## config.mk

```make
export PLATFORM = asap7
export DESIGN_NAME = mem_access_ctrl
export DESIGN_NICKNAME = d
export VERILOG_FILES = /design/src/rtl/mem_access_ctrl.sv
export SDC_FILE = /design/constraint.sdc
export NUM_CORES = 1
export LEC_CHECK = 0
export CAP_MARGIN = 20
export CORE_UTILIZATION = 25
export CORNER = BC
export DETAILED_ROUTE_END_ITERATION = 8
export DONT_BUFFER_PORTS = 1
export SYNTH_ARGS = -nofsm -noshare
export SYNTH_HDL_FRONTEND = slang
export SYNTH_SLANG_ARGS = --single-unit
```

## constraint.sdc

```tcl
# times in ps, capacitances in fF
create_clock -name CLK -period 420 [get_ports CLK]
set_input_delay 42 -clock CLK [delete_from_list [all_inputs] [get_ports CLK]]
set_output_delay 42 -clock CLK [all_outputs]
set_load 2 [all_outputs]
```

## src/rtl/mem_access_ctrl.sv

```systemverilog
// Data-memory port initiator: byte/half/word loads and stores, little-endian, with
// read-modify-write for sub-word stores. Optional misalignment trap: MEM_MISALIGN_TRAP_EN.
module mem_access_ctrl #(
    parameter int AddrWidth = 32,
    parameter int DataWidth = 32
) (
    input  logic                 CLK,
    input  logic                 RST_n,
    input  logic                 req_valid,
    output logic                 req_ready,
    input  logic                 req_we,
    input  logic [1:0]           req_size,
    input  logic                 req_signed,
    input  logic [AddrWidth-1:0] req_addr,
    input  logic [DataWidth-1:0] req_wdata,
    output logic                 rsp_valid,
    input  logic                 rsp_ready,
    output logic [DataWidth-1:0] rsp_rdata,
    output logic                 rsp_err,
    output logic [AddrWidth-1:0] Addr,
    output logic                 R,
    output logic                 W,
    output logic [DataWidth-1:0] W_data,
    input  logic [DataWidth-1:0] R_data
);

    typedef enum logic [1:0] {
        IDLE = 2'b00,
        RD   = 2'b01,
        WR   = 2'b10,
        RSP  = 2'b11
    } state_t;

    state_t                 state_r, state_s;
    logic                   req_ready_r, req_ready_s;
    logic                   rsp_valid_r, rsp_valid_s;
    logic [DataWidth-1:0]   rsp_rdata_r, rsp_rdata_s;
    logic                   rsp_err_r, rsp_err_s;
    logic [AddrWidth-1:0]   addr_r, addr_s;
    logic                   r_r, r_s;
    logic                   w_r, w_s;
    logic [DataWidth-1:0]   w_data_r, w_data_s;
    logic                   accept_s;
    logic                   err_s;

    logic                   we_r;
    logic [1:0]             size_r;
    logic                   signed_r;
    logic [1:0]             lane_r;
    logic [DataWidth-1:0]   wdata_r;

    // Pick the addressed lane out of a RAM word and extend it to full width.
    function automatic logic [DataWidth-1:0] load_extend(
        input logic [DataWidth-1:0] word,
        input logic [1:0]           size,
        input logic                 sgn,
        input logic [1:0]           lane
    );
        logic [7:0]           b;
        logic [15:0]          h;
        logic [DataWidth-1:0] res;
        b = word[{lane, 3'b000} +: 8];
        h = word[{lane[1], 4'b0000} +: 16];
        case (size)
            2'b00:   res = sgn ? {{24{b[7]}}, b} : {24'h000000, b};
            2'b01:   res = sgn ? {{16{h[15]}}, h} : {16'h0000, h};
            default: res = word;
        endcase
        return res;
    endfunction

    // Overwrite only the addressed lane of the old word with the store data.
    function automatic logic [DataWidth-1:0] store_merge(
        input logic [DataWidth-1:0] old_word,
        input logic [DataWidth-1:0] wdata,
        input logic [1:0]           size,
        input logic [1:0]           lane
    );
        logic [DataWidth-1:0] res;
        res = old_word;
        case (size)
            2'b00:   res[{lane, 3'b000} +: 8]     = wdata[7:0];
            2'b01:   res[{lane[1], 4'b0000} +: 16] = wdata[15:0];
            default: res = wdata;
        endcase
        return res;
    endfunction

`ifdef MEM_MISALIGN_TRAP_EN
    // Misaligned half/word or reserved size is rejected before touching the RAM.
    function automatic logic access_err(
        input logic [1:0] size,
        input logic [1:0] lane
    );
        logic err;
        case (size)
            2'b00:   err = 1'b0;
            2'b01:   err = lane[0];
            2'b10:   err = (lane != 2'b00);
            default: err = 1'b1;
        endcase
        return err;
    endfunction
`endif

    // Next-state and next-output computation; every output is registered below.
    always_comb begin
        state_s     = state_r;
        req_ready_s = req_ready_r;
        rsp_valid_s = rsp_valid_r;
        rsp_rdata_s = rsp_rdata_r;
        rsp_err_s   = rsp_err_r;
        addr_s      = addr_r;
        r_s         = r_r;
        w_s         = w_r;
        w_data_s    = w_data_r;
        accept_s    = 1'b0;
        err_s       = 1'b0;
        case (state_r)
            IDLE: begin
                req_ready_s = 1'b1;
                if (req_valid && req_ready_r) begin
                    accept_s    = 1'b1;
`ifdef MEM_MISALIGN_TRAP_EN
                    err_s       = access_err(req_size, req_addr[1:0]);
`else
                    err_s       = 1'b0;
`endif
                    req_ready_s = 1'b0;
                    if (err_s) begin
                        state_s     = RSP;
                        rsp_valid_s = 1'b1;
                        rsp_err_s   = 1'b1;
                        rsp_rdata_s = {DataWidth{1'b0}};
                    end else if (req_we && req_size[1]) begin
                        // Full-word store (size 11 only reaches here untrapped) skips the read.
                        state_s  = WR;
                        addr_s   = {req_addr[AddrWidth-1:2], 2'b00};
                        w_s      = 1'b1;
                        w_data_s = req_wdata;
                    end else begin
                        state_s = RD;
                        addr_s  = {req_addr[AddrWidth-1:2], 2'b00};
                        r_s     = 1'b1;
                    end
                end else begin
                    accept_s = 1'b0;
                end
            end
            RD: begin
                r_s = 1'b0;
                if (we_r) begin
                    state_s  = WR;
                    w_s      = 1'b1;
                    w_data_s = store_merge(R_data, wdata_r, size_r, lane_r);
                end else begin
                    state_s     = RSP;
                    rsp_valid_s = 1'b1;
                    rsp_err_s   = 1'b0;
                    rsp_rdata_s = load_extend(R_data, size_r, signed_r, lane_r);
                end
            end
            WR: begin
                w_s         = 1'b0;
                state_s     = RSP;
                rsp_valid_s = 1'b1;
                rsp_err_s   = 1'b0;
                rsp_rdata_s = {DataWidth{1'b0}};
            end
            RSP: begin
                if (rsp_ready) begin
                    state_s     = IDLE;
                    rsp_valid_s = 1'b0;
                    rsp_err_s   = 1'b0;
                    req_ready_s = 1'b1;
                    r_s         = 1'b0;
                    w_s         = 1'b0;
                end else begin
                    state_s = RSP;
                end
            end
            default: begin
                state_s     = IDLE;
                req_ready_s = 1'b1;
                rsp_valid_s = 1'b0;
                rsp_err_s   = 1'b0;
                r_s         = 1'b0;
                w_s         = 1'b0;
            end
        endcase
    end

    // State and output registers; reset aborts any access in flight.
    always_ff @(posedge CLK or negedge RST_n) begin
        if (!RST_n) begin
            state_r     <= IDLE;
            req_ready_r <= 1'b1;
            rsp_valid_r <= 1'b0;
            rsp_rdata_r <= {DataWidth{1'b0}};
            rsp_err_r   <= 1'b0;
            addr_r      <= {AddrWidth{1'b0}};
            r_r         <= 1'b0;
            w_r         <= 1'b0;
            w_data_r    <= {DataWidth{1'b0}};
        end else begin
            state_r     <= state_s;
            req_ready_r <= req_ready_s;
            rsp_valid_r <= rsp_valid_s;
            rsp_rdata_r <= rsp_rdata_s;
            rsp_err_r   <= rsp_err_s;
            addr_r      <= addr_s;
            r_r         <= r_s;
            w_r         <= w_s;
            w_data_r    <= w_data_s;
        end
    end

    // Request fields held for the RD/WR phases.
    always_ff @(posedge CLK or negedge RST_n) begin
        if (!RST_n) begin
            we_r     <= 1'b0;
            size_r   <= 2'b00;
            signed_r <= 1'b0;
            lane_r   <= 2'b00;
            wdata_r  <= {DataWidth{1'b0}};
        end else if (accept_s) begin
            we_r     <= req_we;
            size_r   <= req_size;
            signed_r <= req_signed;
            lane_r   <= req_addr[1:0];
            wdata_r  <= req_wdata;
        end else begin
            we_r     <= we_r;
            size_r   <= size_r;
            signed_r <= signed_r;
            lane_r   <= lane_r;
            wdata_r  <= wdata_r;
        end
    end

    assign req_ready = req_ready_r;
    assign rsp_valid = rsp_valid_r;
    assign rsp_rdata = rsp_rdata_r;
    assign rsp_err   = rsp_err_r;
    assign Addr      = addr_r;
    assign R         = r_r;
    assign W         = w_r;
    assign W_data    = w_data_r;

endmodule
```

==> flow_summary_export.csv, run 1 <==
group,metric,value,unit
placement,io_buffers,0,
floorplanning,die_area,546,um2
cells_and_area,final_common_cell,"BUFx2",
clock_tree,cts_setup_buffers,0,
placement,hpwlAfterDp,2.56,mm
power_and_ir_drop,power.density,23600,nW/um2
routing,via_count,9258,
routing,drtPass1Iterations,4,
global_route,grt-ovfl-total,0,
clock_tree,cts-root-buf,"BUFx8",
global_route,first_global_vias,8328,
synth,synth_seq_cells,138,
synth,async_flop_share,100,%
clock_tree,numCtsBuffers,17,
synth,synth_flop_cell,"DFFASRHQNx1",
routing,avgRoutedWirePerCell,2.79,um
sta,setup_tns,0,ps
floorplanning,die_h,23.4,um
power_and_ir_drop,peakVddDrop,0.00578,V
clock_tree,h-tree-depth,4,
global_route,grt_usage,7.71,%
placement,gp_congestion,0.571,
routing,final_antenna_net_count,0,
clock_tree,cts_tree,"built",
synth,yosysWarnings,1,
synth,synth_top_cell_by_area,"DFFASRHQNx1",
global_route,grt_pass1_wl,5.12,mm
floorplanning,num_rows,78,
routing,drc_errors,0,
sta,min_period,317,ps
cells_and_area,area_growth_syn_to_layout,24.2,%
cells_and_area,layout-drive-gt1-share,30.9,%
global_route,grt_max_degree,139,
sta,hold_viol,0,
cells_and_area,postLayoutCoreUtil,31.6,%
floorplanning,core,449,um2
sta,slew_violations,0,
power_and_ir_drop,leakage,65.0,nW
setup_path,cp-end-kind,"flop",
synth,synth_top_area_share,45.8,%
sta,max_freq,3.16,GHz
synth,syn-cell-area,114,um2
sta,tightest_slew,187,ps
clock_tree,cts_sinks,138,
setup_path,worstPathMaxFanout,40,
floorplanning,num_io_pins,205,
sta,rsz0062_at_grt,"false",
floorplanning,start_util,25.4,%
min_path,hp-class,"primary input to flop",
cells_and_area,fin_nets,1218,
setup_path,critical_path_arrival,362,ps
sta,skew,4.54,ps
clock_tree,clockBufferDepth,2,
setup_path,start_kind,"flop",
routing,drt_iter0_drc,276,
clock_tree,cts_hold_buf,183,
sta,finalCritPeriodShare,75.4,%
clock_tree,cts.clk_slew.worst_paths,10,ps
setup_path,critPathKind,"flop to flop",
clock_tree,clkLatencyLatePin,60,ps
job,maxCapViolCount,0,
floorplanning,die_width,23.4,um
status,status,"complete, no violations",
routing,viasPerCell,7.22,
setup_path,required,465,ps
synth,synth_seq_area_share,45.8,%
sta,setup-violations-final,0,
cells_and_area,layout_common_cells,"BUFx2, INVx1, DFFASRHQNx1, TIEHIx1, AO21x1",
cells_and_area,diodes,0,
routing,wirelength,3.58,mm
synth,synth.avg_cell_area,0.139,um2
sta,relSlewSlack,41.5,%
synth,synth_cell_type_count,35,
synth,synthTopCellsByArea,"DFFASRHQNx1, AO21x1, INVx1",
synth,netlist_instances,823,
## power by group
part | switching [mW] | internal, mW | total [mW]
combinational | 0.881 | 0.762 | 1.64
sequential | 0.203 | 0.829 | 1.03
clock | 0.267 | 0.403 | 0.669
## state kept, by name (all words and copies together), names as in the netlist, 2 cells and up
name       count
W_data        32
rsp_rdata     32
wdata_r       32
Addr          30
lane_r         2
size_r         2
state_r        2
## worst max-delay path, cell delays in order (launching register included)
cell	delay, ps
DFFASRHQNx1	69
INVx1	29
AND2x2	53
OA211x2	63
OA211x2	29
OAI22x1	10
BUFx2	17
## routing by layer
| metal | track usage (%) | up-vias | routed length [um] |
|---|---|---|---|
| M4 | 4.65 | 138 | 507 |
| M5 | 2.19 | 0 | 122 |
| M6 | 0 | 0 | 0 |
| M1 | - | 3255 | - |
| M2 | 16.0 | 5152 | 1230 |
| M3 | 15.1 | 713 | 1720 |
| M7 | 0 | - | 0 |
## stage by stage
step                hold slack (ps)  cells  power, mW  area [um2]  setup slack, ps
global route                0.00220   1283       3.46         142             98.5
detailed placement             33.2   1063       2.45         120              135
finish                         2.75   1283       3.35         142              103
floorplan                      16.2    962       2.33         120              230
global placement               33.5   1063       2.44         120              139
CTS                           0.131   1278       3.35         141              117
## area by class of cell
| cell class | count | area [um2] |
|---|---|---|
| clock buffer | 18 | 5.54 |
| clock inverter | 14 | 1.98 |
| fill | 2112 | 307 |
| inverter | 146 | 6.44 |
| multi-input combinational | 474 | 50.0 |
| sequential | 138 | 52.3 |
| tap | 156 | 4.55 |
| tie | 141 | 6.17 |
| timing repair buffer | 196 | 14.9 |
## worst paths after layout
kind	cells after the start	to	slack (ps)	startpoint
setup / recovery	6	W_data[28]	103	state_r[0]
hold / removal	3	W_data[1]	3	R_data[1]
setup reg to reg	6	W_data[28]	103	state_r[0]
hold reg to reg	1	rsp_rdata[3]	38	rsp_rdata[3]
max in group asynchronous	4	W_data[25]	280	RST_n
min in group asynchronous	3	Addr[12]	6	RST_n
## kinds of logic (layout without fill, tap and decap cells)
family	count (synthesis)	count (layout)	share of synthesized area, %
compound gates	317	317	31.5
buf+inv	209	374	10.4
flops	138	138	45.8
other cells	2	141	0.0766
simple gates	157	157	12.2
## synthesized netlist by cell type (all sizes together), types with 13 or more instances
cell type and n:
AND3 16, NAND2 18, NOR2 69, OR2 13, OA211 32, OA21 36, AND2 18, BUF 63
INV 146, AO22 30, AO21 113, OAI22 20, OR3 21, OAI21 27, DFFASRHQN 138, AO32 33
No activity file was read; power rests on OpenSTA's default activity.
==> inputs of run 2 (changes only) <==
==> constraint.sdc (replaced) <==
# times in ps, capacitances in fF
create_clock -name CLK -period 320 [get_ports CLK]
set_input_delay 32 -clock CLK [delete_from_list [all_inputs] [get_ports CLK]]
set_output_delay 32 -clock CLK [all_outputs]
set_load 2 [all_outputs]
==> run 2 against run 1 <==
Critical path depth unchanged. Via count up 6.2%. Flip-flop and latch count unchanged. Wire length up 6.5%. Clock power up 32%. Highest routed layer unchanged.
==> flow_summary_export.csv, run 2 (synthesis gave the netlist of run 1 again) <==
group,metric,value,unit
routing,wirelength,3.81,mm
cells_and_area,fin_nets,1323,
floorplanning,die_width,23.4,um
routing,drt-m2-wl,1.28,mm
routing,m3WireLength,1.95,mm
cells_and_area,layout-drive-gt1-share,36.8,%
floorplanning,die_h,23.4,um
power_and_ir_drop,power.density,30100,nW/um2
sta,setup-violations-final,0,
sta,hold_ws,2.78,ps
setup_path,r2r_slack,31,ps
routing,drt_iter0_drc,290,
global_route,grt-ovfl-total,0,
routing,drc_errors,0,
placement,gp_congestion,0.563,
setup_path,required,365,ps
floorplanning,core,449,um2
global_route,grt_pass1_wl,5.29,mm
setup_path,cp-end-kind,"flop",
cells_and_area,layout_common_cells,"BUFx2, INVx1, DFFASRHQNx1, TIEHIx1, AO21x1",
setup_path,reg2reg_from,"state_r[0]",
global_route,first_global_vias,8605,
setup_path,r2r-end,"W_data[29]",
floorplanning,start_util,25.4,%
clock_tree,clockBufferDepth,2,
clock_tree,cts.clk_slew.worst_paths,12,ps
sta,rsz0062_at_grt,"false",
placement,io_buffers,0,
sta,min_period,289,ps
global_route,grt_max_degree,139,
clock_tree,numCtsBuffers,17,
cells_and_area,final_common_cell,"BUFx2",
routing,viasPerCell,7.08,
status,status,"complete, no violations",
floorplanning,num_rows,78,
min_path,hp-class,"primary input to flop",
clock_tree,cts_sinks,138,
setup_path,worst_r2r_path_depth,6,
cells_and_area,diodes,0,
sta,slew_violations,0,
power_and_ir_drop,leakage,70.2,nW
sta,max_freq,3.46,GHz
sta,relSlewSlack,47.5,%
power_and_ir_drop,peakVddDrop,0.00976,V
routing,via_count,9831,
min_path,whs_path_depth,4,
sta,setup_tns,0,ps
sta,skew,6.33,ps
clock_tree,cts_tree,"built",
setup_path,critical_path_arrival,334,ps
sta,hold_viol,0,
setup_path,start_kind,"flop",
job,maxCapViolCount,0,
clock_tree,h-tree-depth,4,
setup_path,critPathKind,"flop to flop",
clock_tree,clkLatencyLatePin,61,ps
setup_path,worstPathMaxFanout,28,
min_path,hold_start,"R_data[24]",
routing,drtPass1Iterations,4,
floorplanning,die_area,546,um2
sta,finalCritPeriodShare,90.4,%
clock_tree,cts-root-buf,"BUFx8",
min_path,min_to,"W_data[24]",
floorplanning,num_io_pins,205,
routing,routed-wl-m4,489,um
cells_and_area,area_growth_syn_to_layout,31.5,%
routing,final_antenna_net_count,0,
setup_path,critPathLaunch,"state_r[0]",
global_route,grt_usage,7.98,%
placement,hpwlAfterDp,2.58,mm
routing,avgRoutedWirePerCell,2.75,um
sta,tightest_slew,168,ps
==> run 2: cell count changes in the layout (fill, tap and decap cells not counted), sizes merged <==
| cell | before | now |
|---|---|---|
| BUF | 214 | 318 |
| CKINVDC | 3 | 5 |
| INV | 157 | 156 |
==> run 2: timing repair <==
item,CTS,global route
setup buffers,0,0
hold endpoints to repair,270,111
hold buffers,222,61
setup endpoints to repair,0,0
==> run 2: layer usage <==
layer	up-vias	track usage (%)	part of all wire (%)
M7	-	0	0
M6	0	0	0
M5	0	2.06	2.6
M4	138	4.12	13
M3	772	16.1	51
M2	5456	16.8	33
M1	3465	-	-
==> run 2: through the flow <==
stage / area (um2) / power (mW) / utilization (%) / setup slack (ps) / cells
2_1_floorplan: 120 / 3.06 / - / 130 / 962
3_3_place_gp: 121 / 3.22 / 27.0 / 62.1 / 1072
3_5_place_dp: 121 / 3.24 / 27.0 / 58.2 / 1072
4_1_cts: 145 / 4.50 / 32.4 / 43.9 / 1326
5_1_grt: 150 / 4.68 / 33.4 / 25.6 / 1388
6_report: 150 / 4.53 / 33.4 / 30.8 / 1388
==> run 2: how the worst max path moves through the flow <==
stage,slack (ps),endpoint
2_1_floorplan,130,W_data[25]
3_3_place_gp,62,W_data[28]
3_5_place_dp,58,W_data[28]
4_1_cts,44,W_data[25]
5_1_grt,26,W_data[29]
6_report,31,W_data[29]
==> run 2: area by class of cell <==
class / instances / area, um2
sequential: 138 / 52.3
timing repair buffer: 301 / 22.8
clock buffer: 17 / 5.31
tap: 156 / 4.55
multi-input combinational: 474 / 50.0
inverter: 146 / 6.44
clock inverter: 15 / 2.65
fill: 2061 / 299
tie: 141 / 6.17
==> run 2: critical path: stages (launching register included) <==
cell and delay (ps):
DFFASRHQNx1 69, INVx1 30, AND2x2 42, OA211x2 54, OA211x2 29, OAI22x1 10, BUFx2 17
==> run 2: power breakdown <==
part | internal [mW] | leakage (nW) | switching (mW) | total (mW)
sequential | 1.09 | 15.7 | 0.268 | 1.35
clock | 0.515 | 6.66 | 0.370 | 0.885
combinational | 1.08 | 47.8 | 1.21 | 2.29
==> inputs of run 3 (changes only) <==
--- a/config.mk
+++ b/config.mk
@@ -6,6 +6,7 @@
 export NUM_CORES = 1
 export LEC_CHECK = 0
 export CAP_MARGIN = 20
+export CORE_ASPECT_RATIO = 0.7
 export CORE_UTILIZATION = 25
 export CORNER = BC
 export DETAILED_ROUTE_END_ITERATION = 8
==> run 3 against run 2 <==
The flow now finishes with violations (max-slew violations). Via count grew 0.13%. First-iteration DRC count grew 6.2%. Flip-flop and latch count is the same. Hold slack lost 2.0 ps. Setup slack gained 3.8 ps. Non-clock buffer count shrank 14. Maximum frequency grew 1.3%. Clock power grew 2%. Critical path depth is the same. Final area shrank 1.1%. Final cell count shrank 0.50%. Sequential power is essentially flat. Critical path type unchanged. Largest power group unchanged.
==> flow_summary_export.csv, run 3 (synthesis gave the netlist of run 1 again) <==
group,metric,value,unit
setup_path,cp-end-kind,"flop",
status,status,"finished with violations",
setup_path,cp_cell_sequence,"INVx1 -> AND2x2 -> OA211x2 -> OA211x2 -> OAI22x1 -> BUFx2",
sta,rsz0062_at_grt,"false",
power_and_ir_drop,clkPwrFrac,19.9,%
setup_path,r2r-end,"W_data[29]",
routing,final_antenna_net_count,0,
placement,hpwlAfterDp,2.62,mm
setup_path,required,365,ps
sta,skew,9.45,ps
routing,via_count,9844,
cells_and_area,nFillCells,2194,
sta,relSlewSlack,-13.0,%
power_and_ir_drop,power.density,30400,nW/um2
floorplanning,num_rows,65,
power_and_ir_drop,leakage,69.7,nW
setup_path,slowest_stage,"DFFASRHQNx1",
setup_path,critPathKind,"flop to flop",
placement,dp.cells,1074,
cells_and_area,area_growth_syn_to_layout,30.1,%
setup_path,worstPathMaxFanout,29,
clock_tree,cts_tree,"built",
status,violations,"max-slew violations",
sta,max_freq,3.50,GHz
clock_tree,cts-root-buf,"BUFx8",
routing,viasPerCell,7.13,
routing,drc_errors,0,
sta,setup-violations-final,0,
sta,min_period,285,ps
cells_and_area,final_common_cell,"BUFx2",
clock_tree,numCtsBuffers,17,
setup_path,critPathLaunch,"state_r[0]",
floorplanning,die_h,19.9,um
setup_path,critical-path-top-delay-family,"compound AO/OA/AOI/OAI gates",
cells_and_area,final_cells,1381,
sta,setup_tns,0,ps
cells_and_area,layout_common_cells,"BUFx2, INVx1, DFFASRHQNx1, TIEHIx1, AO21x1",
sta,finalCritPeriodShare,89.2,%
sta,hold_ws,0.780,ps
global_route,grt_pass1_wl,5.26,mm
clock_tree,cts_sinks,138,
routing,drtPass1Iterations,4,
floorplanning,die_area,548,um2
floorplanning,num_io_pins,205,
job,maxCapViolCount,0,
setup_path,critical_path.most_common_cell,"OA211x2",
min_path,hold_start,"R_data[10]",
cells_and_area,layout-drive-gt1-share,36.0,%
global_route,grt_max_degree,135,
sta,tightest_slew,361,ps
setup_path,cpPeakStageDelay,70,ps
clock_tree,cts.clk_slew.worst_paths,11,ps
routing,wirelength,3.75,mm
floorplanning,start_util,25.5,%
setup_path,critPathBufInv,2,
cells_and_area,fin_nets,1309,
setup_path,critical_path_arrival,330,ps
floorplanning,die_width,27.5,um
power_and_ir_drop,switching_power,1.80,mW
min_path,min_to,"rsp_rdata[10]",
cells_and_area,postLayoutCoreUtil,33.2,%
setup_path,start_kind,"flop",
routing,drt_iter0_drc,308,
setup_path,reg2reg_from,"state_r[0]",
routing,avgRoutedWirePerCell,2.72,um
power_and_ir_drop,power_frac_comb,50.0,%
sta,hold_viol,0,
min_path,hp-class,"primary input to flop",
global_route,first_global_vias,8418,
global_route,grt_usage,8.00,%
power_and_ir_drop,peakVddDrop,0.00767,V
placement,gp_congestion,0.599,
global_route,grt-ovfl-total,0,
floorplanning,core,447,um2
power_and_ir_drop,p_sw_share,39.8,%
placement,io_buffers,0,
clock_tree,clockBufferDepth,2,
power_and_ir_drop,seqPwrFrac,30.1,%
setup_path,worst_r2r_path_depth,6,
setup_path,r2r_slack,35,ps
sta,slew_violations,41,
clock_tree,h-tree-depth,4,
power_and_ir_drop,internal_power,2.72,mW
cells_and_area,diodes,0,
clock_tree,clkLatencyLatePin,63,ps
min_path,whs_path_depth,3,
clock_tree,cts_setup_buffers,0,
-- run 3: changes by cell type in the layout (fill, tap and decap cells not counted), sizes merged --
| cell | before | now |
|---|---|---|
| INV | 156 | 157 |
| BUF | 318 | 308 |
| CKINVDC | 5 | 0 |
-- run 3: metal layers --
layer	wire [um]	vias to the layer above	track usage, %
M5	195	2	2.77
M2	1460	5387	19.6
M4	553	167	4.11
M1	-	3437	-
M3	1540	851	13.2
M6	0	0	0
M7	0	-	0
-- run 3: worst max-delay path by stage --
| stage | end | slack, ps | cells past startpoint |
|---|---|---|---|
| finish | W_data[29] | 35 | 6 |
| global placement | W_data[27] | 61 | 5 |
| floorplan | W_data[25] | 130 | 6 |
| detailed placement | W_data[29] | 57 | 5 |
| global route | W_data[25] | 28 | 6 |
| CTS | W_data[25] | 40 | 6 |
-- run 3: cell type report --
class / instances / area [um2] / area share [%]
Timing Repair Buffer: 287 / 21.8 / 14.7
Tie cell: 141 / 6.17 / 4.15
Inverter: 146 / 6.44 / 4.34
Multi-Input combinational cell: 474 / 50.0 / 33.6
Clock inverter: 11 / 0.991 / 0.667
Tap cell: 163 / 4.75 / 3.20
Sequential cell: 138 / 52.3 / 35.2
Clock buffer: 21 / 6.08 / 4.09
-- run 3: worst register-to-register path: cells and delay by family, from the launching register on --
kind | cells | stage delay [ps]
DFF | 1 | 70
AOI/OAI and AO/OA | 3 | 105
and+or+nand+nor | 1 | 52
buffers and inverters | 2 | 46
-- run 3: metrics by stage --
stage	total power, mW	area [um2]	worst slack (ps)
global route	4.68	149	28.0
finish	4.52	149	34.6
global placement	3.24	121	60.6
CTS	4.50	145	40.3
floorplan	3.06	120	130
detailed placement	3.25	121	56.5
-- run 3: timing repair --
item	CTS	global route
endpoints found under the setup margin	0	0
hold endpoints to repair	270	53
hold buffers	222	53
-- run 3: power groups by stage --
stage          sequential (mW)  combinational (mW)  clock (mW)
6_report                  1.36                2.26       0.901
5_1_grt                   1.38                2.37       0.932
4_1_cts                   1.35                2.23       0.911
3_5_place_dp              1.36                1.89           0
3_3_place_gp              1.36                1.87           0
2_1_floorplan             1.30                1.76           0
